===== src/rtl/oled_pkg.sv =====
// Shared opcode and FSM state encodings for the OLED command arbiter and its helpers.
package oled_pkg;

  localparam logic [1:0] OP_CLEAR = 2'b00;
  localparam logic [1:0] OP_CHAR  = 2'b01;
  localparam logic [1:0] OP_BMP   = 2'b10;
  localparam logic [1:0] OP_RSVD  = 2'b11;

  typedef enum logic [1:0] {
    S_IDLE      = 2'd0,
    S_ISSUE     = 2'd1,
    S_WAIT_LOW  = 2'd2,
    S_WAIT_HIGH = 2'd3
  } state_t;

endpackage


===== src/rtl/rr_arbiter.sv =====
// Combinational round-robin picker: first asserted request at or above i_ptr, wrapping modulo NREQ.
module rr_arbiter #(
  parameter int NREQ  = 3,
  parameter int PTR_W = 3
) (
  input  logic [NREQ-1:0]  i_req,
  input  logic [PTR_W-1:0] i_ptr,
  output logic [NREQ-1:0]  o_gnt,
  output logic [PTR_W-1:0] o_idx,
  output logic             o_valid
);

  int w_pos;

  always_comb begin
    o_gnt   = '0;
    o_idx   = '0;
    o_valid = 1'b0;
    w_pos   = 0;
    for (int i = 0; i < NREQ; i++) begin
      w_pos = (int'(i_ptr) + i) % NREQ;
      if (!o_valid && i_req[w_pos]) begin
        o_valid       = 1'b1;
        o_gnt[w_pos]  = 1'b1;
        o_idx         = PTR_W'(w_pos);
      end
    end
  end

endmodule


===== src/rtl/oled_cmd_arbiter.sv =====
// Shares one oledDriver among NREQ requesters: round-robin grant, one-cycle strobe, ready tracking.
// Define OLED_ARB_FIXED_PRIO_EN for static priority (requester 0 highest) instead of round-robin.
module oled_cmd_arbiter
  import oled_pkg::*;
#(
  parameter int NREQ        = 3,
  parameter int ACK_TIMEOUT = 64,
  parameter int PTR_W       = 3
) (
  input  logic              clk,
  input  logic              rst_n,
  input  logic [NREQ-1:0]   req,
  input  logic [2*NREQ-1:0] op,
  input  logic [8*NREQ-1:0] req_charval,
  input  logic [2*NREQ-1:0] req_row,
  input  logic [4*NREQ-1:0] req_col,
  input  logic [2*NREQ-1:0] req_bmp,
  output logic [NREQ-1:0]   gnt,
  output logic [NREQ-1:0]   done,
  output logic              busy,
  input  logic              ready,
  output logic              clear,
  output logic              showchar,
  output logic              showbmp,
  output logic [7:0]        charval,
  output logic [1:0]        char_row,
  output logic [3:0]        char_col,
  output logic [1:0]        bmp
);

  localparam int CNT_W = (ACK_TIMEOUT > 1) ? $clog2(ACK_TIMEOUT) : 1;
  localparam logic [CNT_W-1:0] CNT_LAST = CNT_W'(ACK_TIMEOUT - 1);
  localparam logic [NREQ-1:0]  ONE_HOT0 = {{(NREQ-1){1'b0}}, 1'b1};

  state_t            r_state;
  state_t            w_next;
  logic [PTR_W-1:0]  w_ptr;
  logic [NREQ-1:0]   w_arb_gnt;
  logic [PTR_W-1:0]  w_arb_idx;
  logic              w_arb_vld;
  logic              w_grant;
  logic              w_last;
  logic [NREQ-1:0]   w_onehot;

  logic [PTR_W-1:0]  r_idx;
  logic [1:0]        r_op;
  logic [7:0]        r_charval;
  logic [1:0]        r_row;
  logic [3:0]        r_col;
  logic [1:0]        r_bmp;
  logic [CNT_W-1:0]  r_cnt;

`ifdef OLED_ARB_FIXED_PRIO_EN
  assign w_ptr = '0;
`else
  logic [PTR_W-1:0]  r_ptr;

  always_ff @(posedge clk or negedge rst_n) begin
    if (!rst_n) begin
      r_ptr <= '0;
    end else if (w_grant) begin
      r_ptr <= (w_arb_idx == PTR_W'(NREQ - 1)) ? '0 : w_arb_idx + 1'b1;
    end
  end

  assign w_ptr = r_ptr;
`endif

  rr_arbiter #(
    .NREQ  (NREQ),
    .PTR_W (PTR_W)
  ) u_rr_arbiter (
    .i_req   (req),
    .i_ptr   (w_ptr),
    .o_gnt   (w_arb_gnt),
    .o_idx   (w_arb_idx),
    .o_valid (w_arb_vld)
  );

  assign w_grant  = (r_state == S_IDLE) && ready && w_arb_vld;
  assign w_last   = (r_cnt == CNT_LAST);
  assign w_onehot = ONE_HOT0 << r_idx;

  always_ff @(posedge clk or negedge rst_n) begin
    if (!rst_n) begin
      r_state <= S_IDLE;
    end else begin
      r_state <= w_next;
    end
  end

  always_comb begin
    w_next = r_state;
    case (r_state)
      S_IDLE:      if (w_grant) w_next = S_ISSUE;
      S_ISSUE:     w_next = (r_op == OP_RSVD) ? S_IDLE : S_WAIT_LOW;
      S_WAIT_LOW: begin
        if (!ready)      w_next = S_WAIT_HIGH;
        else if (w_last) w_next = S_IDLE;
      end
      S_WAIT_HIGH: if (ready) w_next = S_IDLE;
      default:     w_next = S_IDLE;
    endcase
  end

  // Gnt is gated by rst_n so a live request cannot leak through while reset is held.
  always_comb begin
    gnt      = '0;
    done     = '0;
    clear    = 1'b0;
    showchar = 1'b0;
    showbmp  = 1'b0;
    case (r_state)
      S_IDLE:      if (w_grant && rst_n) gnt = w_arb_gnt;
      S_ISSUE: begin
        case (r_op)
          OP_CLEAR: clear    = 1'b1;
          OP_CHAR:  showchar = 1'b1;
          OP_BMP:   showbmp  = 1'b1;
          default:  done     = w_onehot;
        endcase
      end
      S_WAIT_LOW:  if (ready && w_last) done = w_onehot;
      S_WAIT_HIGH: if (ready) done = w_onehot;
      default:     ;
    endcase
  end

  assign busy = (r_state != S_IDLE);

  // Command latch: captured on grant, held for the driver until the next grant.
  always_ff @(posedge clk or negedge rst_n) begin
    if (!rst_n) begin
      r_idx     <= '0;
      r_op      <= OP_CLEAR;
      r_charval <= '0;
      r_row     <= '0;
      r_col     <= '0;
      r_bmp     <= '0;
    end else if (w_grant) begin
      r_idx     <= w_arb_idx;
      r_op      <= op[w_arb_idx*2 +: 2];
      r_charval <= req_charval[w_arb_idx*8 +: 8];
      r_row     <= req_row[w_arb_idx*2 +: 2];
      r_col     <= req_col[w_arb_idx*4 +: 4];
      r_bmp     <= req_bmp[w_arb_idx*2 +: 2];
    end
  end

  always_ff @(posedge clk or negedge rst_n) begin
    if (!rst_n) begin
      r_cnt <= '0;
    end else if (r_state == S_ISSUE) begin
      r_cnt <= '0;
    end else if ((r_state == S_WAIT_LOW) && ready && !w_last) begin
      r_cnt <= r_cnt + 1'b1;
    end
  end

  assign charval  = r_charval;
  assign char_row = r_row;
  assign char_col = r_col;
  assign bmp      = r_bmp;

endmodule


===== config.mk =====
export PLATFORM = ihp-sg13g2
export DESIGN_NAME = oled_cmd_arbiter
export DESIGN_NICKNAME = d
export VERILOG_FILES = /design/src/rtl/oled_pkg.sv /design/src/rtl/rr_arbiter.sv /design/src/rtl/oled_cmd_arbiter.sv
export SDC_FILE = /design/constraint.sdc
export NUM_CORES = 1
export LEC_CHECK = 0
export ABC_AREA = 0
export BUFFER_PORTS_ARGS = -buffer_cell sg13g2_buf_1
export CORE_MARGIN = 24
export CORE_UTILIZATION = 42
export CTS_BUF_LIST = sg13g2_buf_16
export CTS_CLUSTER_DIAMETER = 50
export DETAILED_ROUTE_END_ITERATION = 16
export GPL_TIMING_DRIVEN = 0
export PLACE_DENSITY = 0.7
export SKIP_CTS_REPAIR_TIMING = 1
export SLEW_MARGIN = 10
export SYNTH_ARGS = -nofsm -noshare
export SYNTH_HDL_FRONTEND = slang
export SYNTH_HIERARCHICAL = 1
export SYNTH_SLANG_ARGS = --single-unit

===== constraint.sdc =====
create_clock -name clk -period 1.8 [get_ports clk]
set_clock_uncertainty 0.2 [all_clocks]
set_input_delay 0.36 -clock clk [delete_from_list [all_inputs] [get_ports clk]]
set_output_delay 0.36 -clock clk [all_outputs]
set_load 0.005 [all_outputs]

# Word-level counts from Yosys, hierarchy flattened
# Index checks and enable logic that the tools add are counted.
# W data, S select, Z words.
[op_classes] add_sub_neg=4 div=3 magnitude_cmp=6 eq_ne=11 shifts=6 mux=45 bitwise=2 n_reduce_logical=20
[ops] cell="$ge A32 B1 Y1 const B" n=3
[ops] cell="$lt A32 B4 Y1 const B" n=3
[ops] cell="$mod A32 B3 Y32 const B" n=2
[ops] cell="$mux W3" n=12
[ops] cell="$mod A4 B3 Y32 const B" n=1
[ops] cell="$shiftx A24 B7 Y8" n=1
[ops] cell="$mux W1" n=18
[ops] cell="$shiftx A6 B5 Y2" n=3
[ops] cell="$mux W6" n=2
[ops] cell="$shiftx A12 B6 Y4" n=1
[ops] cell="$logic_and A1 B1 Y1" n=11
[ops] cell="$mux W2" n=5
[ops] cell="$pmux W3 S3" n=1
[ops] cell="$eq A2 B2 Y1 const B" n=4
[ops] cell="$pmux W2 S4" n=1
[ops] cell="$add A6 B1 Y6 const B" n=1
[ops] cell="$bmux W1 S2" n=3
[ops] cell="$demux W1 S2" n=3
[ops] cell="$eq A6 B6 Y1 const B" n=1
[ops] cell="$or A3 B3 Y3" n=2
[ops] cell="$add A3 B1 Y4 const B" n=1
[ops] cell="$add A3 B2 Y4 const B" n=1
[ops] cell="$eq A2 B1 Y1 const B" n=2
[ops] cell="$logic_not A2 Y1" n=2
[ops] cell="9 further kinds" n=13
[word_totals] ff_bits=32 in_bits=60 out_inout_bits=26 wordCells=106

# Logic depth before layout (Yosys ltp)
# Gate-level depths: netlist of run 1.
[logic_depth] depth_word=15 mapped_depth=11 depth_no_buf=7

# Modules after synthesis
# The synthesis of run 1 kept the hierarchy.
[modules_own_cells] mod="oled_cmd_arbiter" instances=1 cells_per_inst=197 area_each_um2=3350.5 seq_area_each_um2=1567.6
[modules_own_cells] mod="rr_arbiter" instances=1 cells_per_inst=29 area_each_um2=254.0 seq_area_each_um2=0.0

# Worst setup path before layout of run 1
# OpenSTA, ideal clock, no wires.
[synth_path] path_type="input -> register" start="input req[1]" end="register r_row[0], in the netlist char_row[0]" arrival_time_ps=1270 required_time_ps=1472 slack_ps=202 path_stages=10 n_path_buf=3 path_cell_list="nor2b_1 o21ai_1 a221oi_1 nor2b_1 buf_1 nor2b_1 buf_2 buf_2 a22oi_1 o21ai_1"
[synth_via] elab_chain_cells=11
[synth_rtl] element="from (decl)" line_no="oled_cmd_arbiter.sv:12" source="input logic [NREQ-1:0] req,"
[synth_rtl] element="$bmux W1 S2" line_no="rr_arbiter.sv:22" source="if (!o_valid && i_req[w_pos]) begin"
[synth_rtl] element="$mux W1 (not written as such) (2 in series)" line_no="rr_arbiter.sv:22"
[synth_rtl] element="$mux W1" line_no="rr_arbiter.sv:22"
[synth_rtl] element="$logic_not A1 Y1" line_no="rr_arbiter.sv:22"
[synth_rtl] element="$logic_and A1 B1 Y1" line_no="rr_arbiter.sv:22"
[synth_rtl] element="$mux W1" line_no="rr_arbiter.sv:22"
[synth_rtl] element="$logic_not A1 Y1" line_no="rr_arbiter.sv:22"
[synth_rtl] element="$logic_and A1 B1 Y1" line_no="rr_arbiter.sv:22"
[synth_rtl] element="$mux W3 *" line_no="rr_arbiter.sv:22"
[synth_rtl] element="named net w_arb_idx[1]" line_no="oled_cmd_arbiter.sv:39" source="logic [PTR_W-1:0] w_arb_idx;"
[synth_rtl] element="$shiftx A6 B5 Y2 *" line_no="oled_cmd_arbiter.sv:144" source="r_row <= req_row[w_arb_idx*2 +: 2];"
[synth_rtl] element="to (signal assigned)" line_no="oled_cmd_arbiter.sv:144"
[synth_rtl] element="to (decl)" line_no="oled_cmd_arbiter.sv:48" source="logic [1:0] r_row;"
# Mark *: on every way through the listed nets, which the timed path passes. The rest lies on a longest branch. The select of a mux whose other input is x is not followed.
# A chain may end at the register's enable or synchronous reset.

# Worst setup path after layout of run 1
[layout_path] start="input req[1]" end="register r_charval[3], in the netlist charval[3]"
[layout_via] elab_chain_cells=11
[layout_rtl] element="$bmux W1 S2" line_no="rr_arbiter.sv:22"
[layout_rtl] element="$mux W1 (not written as such) (2 in series)" line_no="rr_arbiter.sv:22"
[layout_rtl] element="$mux W1" line_no="rr_arbiter.sv:22"
[layout_rtl] element="$logic_not A1 Y1" line_no="rr_arbiter.sv:22"
[layout_rtl] element="$logic_and A1 B1 Y1" line_no="rr_arbiter.sv:22"
[layout_rtl] element="$mux W1" line_no="rr_arbiter.sv:22"
[layout_rtl] element="$logic_not A1 Y1" line_no="rr_arbiter.sv:22"
[layout_rtl] element="$logic_and A1 B1 Y1" line_no="rr_arbiter.sv:22"
[layout_rtl] element="$mux W3 *" line_no="rr_arbiter.sv:22"
[layout_rtl] element="named net w_arb_idx[1]" line_no="oled_cmd_arbiter.sv:39"
[layout_rtl] element="$shiftx A24 B7 Y8 *" line_no="oled_cmd_arbiter.sv:143" source="r_charval <= req_charval[w_arb_idx*8 +: 8];"
[layout_rtl] element="to (signal assigned)" line_no="oled_cmd_arbiter.sv:143"
[layout_rtl] element="to (decl)" line_no="oled_cmd_arbiter.sv:47" source="logic [7:0] r_charval;"
# Marked as above.

==> results of run 1 <==
==> synth_stat cells, drive strengths merged <==
cell,n
o21ai,45
dfrbpq,32
mux2,23
a22oi,19
buf,19
inv,11
nand2,10
nor3,8
a21oi,7
and3,6
nand2b,6
nor2,6
nor2b,6
nor4,6
nand3,4
a221oi,3
nand4,3
and2,2
and4,2
or2,2
or3,2
a21o,1
nand3b,1
tielo,1
xnor2,1
==> cell families (layout without fill, tap and decap cells) <==
logic type / count (synthesis) / after routing / synth area share
compound gates: 75 / 75 / 0.204
flops: 32 / 32 / 0.435
xor+xnor: 1 / 1 / 0.00403
other cells: 1 / 1 / 0.00201
simple gates: 64 / 64 / 0.172
buf+inv: 30 / 149 / 0.0675
mux: 23 / 23 / 0.116
==> worst reg2reg max path, stage by stage (launching register included) <==
cell      delay [ns]
dfrbpq_1        0.24
nand2b_2        0.10
nand2_2         0.06
a21oi_1         0.08
nor3_2          0.12
buf_1           0.09
buf_4           0.10
buf_2           0.09
buf_4           0.13
mux2_1          0.17
a22oi_1         0.09
o21ai_1         0.08
==> flip-flops by register name, indices dropped and copies added (netlist names) <==
signal,count
bmp,2
r_state,2
char_row,2
r_idx,3
r_ptr,3
charval,8
r_op,2
char_col,4
r_cnt,6
==> report_power, final <==
| part | switching [W] | internal (W) |
|---|---|---|
| Sequential | 0.000156 | 0.00137 |
| Clock | 0.000250 | 0.000724 |
| Combinational | 0.000536 | 0.000553 |
==> per-layer routing <==
metal / track usage / share of wire
Metal4: 0 / 0.0085
Metal2: 0.150 / 0.51
Metal5: 0 / 0
Metal3: 0.112 / 0.48
==> metrics by stage <==
stage	area [um2]	instances	hold slack (ns)	total power, W	util
final	4930	345	0.0879	0.00359	0.612
after CTS	4780	340	0.0907	0.00350	0.593
after global placement	4220	311	0.0774	0.00244	0.524
after floorplan	3610	226	0.0778	0.00214	-
after detailed placement	4370	331	0.0847	0.00251	0.542
after global routing	4930	345	0.114	0.00380	0.612
==> worst max path at each step <==
stage / startpoint / endpoint / cells past startpoint
2_1_floorplan: req[1] / char_row[0] / 10
3_3_place_gp: rst_n / gnt[1] / 3
3_5_place_dp: req[1] / charval[3] / 13
4_1_cts: req[1] / charval[3] / 13
5_1_grt: req[1] / charval[3] / 13
6_report: req[1] / charval[3] / 13
==> layout make-up <==
cell class              count  share of cell area
clock buffers               9              0.0828
tie cells                   1             0.00147
multi-input cells         163               0.366
repair buffers            110               0.177
flip-flops and latches     32               0.318
plain buffers              19              0.0420
inverters                  11              0.0122
==> results by group, run 1 <==
Global routing
  • GRT Total Usage: 0.0646
  • Initial antenna violation count: 0
  • Grt ovf: 0
  • First-pass GRT wire length: 14100 um
  • Vias in the first global route: 2224
  • Largest net degree at the start of global routing: 9

Synthesis
  • Seq/Total Area, Yosys: 0.435
  • Post-Synthesis Cell Area: 3610 um2
  • Most area-consuming cells after synthesis: dfrbpq_1 (43%), mux2_1 (12%), o21ai_1 (11%)
  • Top-area cell type share of the netlist area: 0.435
  • Post-synthesis average cell area: 16.0 um2
  • Synthesis Warnings: 4
  • Syn Nets: 286
  • Number of library cell types mapped by synthesis: 30
  • Yosys reg bits: 32
  • Cell taking the most area after synthesis: dfrbpq_1
  • Post-Syn Instances: 226

Setup path
  • Family with the most delay on the worst path: buffers and inverters
  • Crit Path Class: in2reg
  • CP startpoint kind: input port
  • CP arrival: 1.52 ns
  • Req. time, crit path: 1.63 ns
  • Crit-path max cell delay: 0.12 ns
  • Worst R2R Start: r_ptr[0]
  • Slowest stage cell, crit path: buf_2
  • Worst reg2reg setup slack: 0.12 ns
  • Critical R2R Capture: charval[3]
  • Worst R2R Path Depth: 11
  • CP max FO: 8
  • Worst Setup End Kind: flip-flop
  • CP bufs+invs: 6
  • Critical path, cell by cell: buf_2, nor2b_1, o21ai_1, a221oi_1, nor2b_1, buf_2, nor2b_2, buf_2, buf_8, buf_8, buf_8, a22oi_1, o21ai_1

Drt
  • Via count: 2036
  • Drt drc: 0
  • Routed Antenna Nets: 0
  • Routed length per instance: 26.6 um
  • Metal2 wire length: 4700 um
  • Metal3 wire length: 4420 um
  • Vias per inst: 5.90
  • Initial DRC Count: 150
  • Metal4 wire length: 78 um
  • Post-Route WL: 9190 um
  • Pre-antenna DRT Iters: 4

Timing
  • Post-Route Setup TNS: 0 ns
  • Rel. slew slack: 0.897
  • RSZ-0062 raised after global routing: yes
  • Max-fanout violation count: 0
  • Period utilization: 0.939
  • Tmin final: 1.69 ns
  • Worst Tran Pin Value: 0.259 ns
  • Max Freq: 592 MHz
  • Final setup viols: 0
  • Final Max Slew Viols: 0
  • Final worst setup slack: 0.111 ns
  • Fin. Hold Viols: 0

Final layout
  • Most common cell after layout, fill and taps aside: buf_1
  • Filler Cell Count: 435
  • Multi-input logic area: 1810 um2
  • Final-stage net count: 407
  • Layout area overhead: 36.7%
  • Antenna cells: 0
  • Share of layout cells above drive strength 1: 0.104
  • Most frequent cells in the layout: buf_1 (109), o21ai_1 (45), dfrbpq_1 (31)
  • Register area: 1570 um2

Floorplanning
  • Die Y: 141 um
  • Die Footprint: 19800 um2
  • Initial Utilization: 0.448
  • Well Taps: 0
  • Core box area: 8050 um2
  • Site Rows: 23
  • Io pins: 86
  • Die Width: 141 um

Pwr
  • Leak Pwr: 229 nW
  • Worst IR Drop VDD: 5.84 mV
  • Pwr Density: 729 nW/um2

Clocking
  • Root buffer cell: buf_16
  • CTS Buffer Depth: 2
  • H-tree Lvls: 3
  • Clk pin slew, worst setup/hold paths: 0.02 ns
  • Clk sinks: 32
  • CTS tree: done
  • Num CTS Buffers: 9
  • Clock Latency Late Sink: 0.16 ns

Min path
  • Hold path depth: 2
  • Min-Delay Path Class: reg2reg
  • Worst Hold End: char_col[2]
  • Worst hold path startpoint: char_col[2]

Place
  • PortBufs: 85
  • Post-DP HPWL: 7500 um
  • Pre-CTS setup slack: -0.383 ns
  • RePlAce Congestion: 0.586

Outcome
  • Outcome: complete, no violations

Flow run
  • Max-cap violation count: 0
Power figures use the tool's default switching activity.
==> run 2, diff against run 1 <==
--- a/config.mk
+++ b/config.mk
@@ -8,12 +8,12 @@
 export ABC_AREA = 0
 export BUFFER_PORTS_ARGS = -buffer_cell sg13g2_buf_1
 export CORE_MARGIN = 24
-export CORE_UTILIZATION = 42
+export CORE_UTILIZATION = 40
 export CTS_BUF_LIST = sg13g2_buf_16
 export CTS_CLUSTER_DIAMETER = 50
 export DETAILED_ROUTE_END_ITERATION = 16
 export GPL_TIMING_DRIVEN = 0
-export PLACE_DENSITY = 0.7
+export PLACE_DENSITY = 0.67
 export SKIP_CTS_REPAIR_TIMING = 1
 export SLEW_MARGIN = 10
 export SYNTH_ARGS = -nofsm -noshare
==> constraint.sdc (replaced) <==
create_clock -name clk -period 1.9 [get_ports clk]
set_clock_uncertainty 0.2 [all_clocks]
set_input_delay 0.38 -clock clk [delete_from_list [all_inputs] [get_ports clk]]
set_output_delay 0.38 -clock clk [all_outputs]
set_load 0.005 [all_outputs]
==> run 2 against run 1 <==
- critical path type unchanged
- sequential power decreased by 6%
- largest cell class unchanged
- final area down 1.6%
- non-clock buffer count fell by 2
- worst setup slack lost 0.011 ns
- core utilization decreased by 4.7 points
- sequential share of layout area rose by 0.49 points
- flip-flop and latch count stayed put
- register-to-register slack improved by 0.03 ns
==> results by group, run 2 (synthesis results as in run 1) <==
Outcome
  • Outcome: complete, no violations

Timing
  • Post-Route Setup TNS: 0 ns
  • Period utilization: 0.947
  • Rel. slew slack: 0.901
  • Worst hold slack: 0.0895 ns
  • RSZ-0062 raised after global routing: no
  • Max-fanout violation count: 0
  • Final Max Slew Viols: 0
  • Worst Tran Pin Value: 0.248 ns
  • Final setup viols: 0
  • Tmin final: 1.80 ns
  • Max Freq: 556 MHz
  • Fin. Hold Viols: 0

Flow run
  • Max-cap violation count: 0

Drt
  • Pre-antenna DRT Iters: 4
  • Routed length per instance: 27.0 um
  • Drt drc: 0
  • Vias per inst: 5.91
  • Via count: 2026
  • Initial DRC Count: 113
  • Routed Antenna Nets: 0
  • Post-Route WL: 9270 um

Final layout
  • Most frequent cells in the layout: buf_1 (108), o21ai_1 (45), dfrbpq_1 (32)
  • Final-stage net count: 405
  • Final std cell area, no fill: 4850 um2
  • Share of layout cells above drive strength 1: 0.0933
  • Largest register FFs: 8
  • Filler Cell Count: 482
  • Final non-filler cell total: 343
  • Register area: 1570 um2
  • Layout area overhead: 34.5%
  • Multi-input logic area: 1800 um2
  • Most common cell after layout, fill and taps aside: buf_1
  • Antenna cells: 0

Clocking
  • Root buffer cell: buf_16
  • H-tree Lvls: 3
  • CTS tree: done
  • Clk sinks: 32
  • Clock Latency Late Sink: 0.16 ns
  • Clk pin slew, worst setup/hold paths: 0.02 ns
  • Num CTS Buffers: 9
  • CTS Buffer Depth: 2

Setup path
  • Req. time, crit path: 1.72 ns
  • CP arrival: 1.62 ns
  • CP max FO: 8
  • CP startpoint kind: input port
  • Worst Setup End Kind: flip-flop
  • Crit Path Class: in2reg

Pwr
  • Pwr Density: 688 nW/um2
  • Final Power: 0.00333 W
  • Worst IR Drop VDD: 11.0 mV
  • Combinational share of power: 0.291
  • Leak Pwr: 262 nW
  • Switching share of power: 0.263
  • Net Switching: 0.000875 W
  • P_int: 0.00246 W
  • Reg power frac: 0.432
  • Clock share of power: 0.276

Floorplanning
  • Well Taps: 0
  • Initial Utilization: 0.420
  • Io pins: 86
  • Core box area: 8580 um2
  • Site Rows: 24
  • Die Width: 143 um
  • Die Footprint: 20400 um2
  • Die Y: 143 um

Place
  • Post-Place Cells: 331
  • Placed instance area: 4370 um2
  • RePlAce Congestion: 0.568
  • PortBufs: 85
  • Post-DP HPWL: 7510 um

Min path
  • Min-Delay Path Class: reg2reg

Global routing
  • Vias in the first global route: 2236
  • First-pass GRT wire length: 14100 um
  • Largest net degree at the start of global routing: 9
  • Grt ovf: 0
  • Initial antenna violation count: 0
  • GRT Total Usage: 0.0632
## run 2: cell types whose count changed in the layout (fill, tap and decap cells not counted)
cell      previous run  this run
buf_1              109       108
buf_8                5         2
dfrbpq_1            31        32
buf_2                9        13
buf_4                6         4
dfrbpq_2             1         0
nor2b_1              4         6
nor2b_2              2         0
## run 2: worst max-delay path, stage by stage
cell	delay [ns]
buf_2	0.08
nor2b_1	0.08
o21ai_1	0.10
a221oi_1	0.09
nor2b_1	0.10
buf_2	0.13
nor2b_1	0.11
buf_2	0.08
buf_4	0.11
buf_4	0.11
buf_8	0.08
a22oi_1	0.08
o21ai_1	0.10
## run 2: per-stage QoR
step                      utilization  setup slack [ns]
after global routing            0.565           0.00321
final                           0.565            0.0998
after global placement          0.492            -0.152
after CTS                       0.557            -0.188
after detailed placement        0.509            -0.348
after floorplan                     -             0.282
## run 2: routing by layer
layer   wire length (um)  up-vias  track usage
Metal5                 0        -            0
Metal4                73        0            0
Metal3              4580       14        0.113
Metal2              4620      916        0.143
Metal1                 -     1096            -
## run 2: path summary, 6_finish.rpt
check / end / startpoint / depth (start not counted) / slack, ns
min reg2reg: char_col[0] / char_col[0] / 2 / 0.09
max: charval[5] / req[1] / 13 / 0.1
max reg2reg: charval[5] / r_ptr[1] / 11 / 0.15
max in group asynchronous: charval[0] / rst_n / 4 / 0.59
min: char_col[0] / char_col[0] / 2 / 0.09
min in group asynchronous: r_cnt[4] / rst_n / 2 / 0.32
## run 2: power groups by stage
stage               Sequential (W)  Clock, W  Combinational (W)
finish                     0.00144  0.000920           0.000972
global route               0.00147  0.000957            0.00109
CTS                        0.00144  0.000928           0.000939
detailed placement         0.00145         0           0.000934
global placement           0.00144         0           0.000878
floorplan                  0.00142         0           0.000612
## run 2: area by class of cell
cell class	instances	share of cell area
buffer	19	0.0393
clock buffer	9	0.0842
inverter	11	0.0124
multi-input combinational	163	0.371
sequential	32	0.323
tie	1	0.00150
timing repair buffer	108	0.168
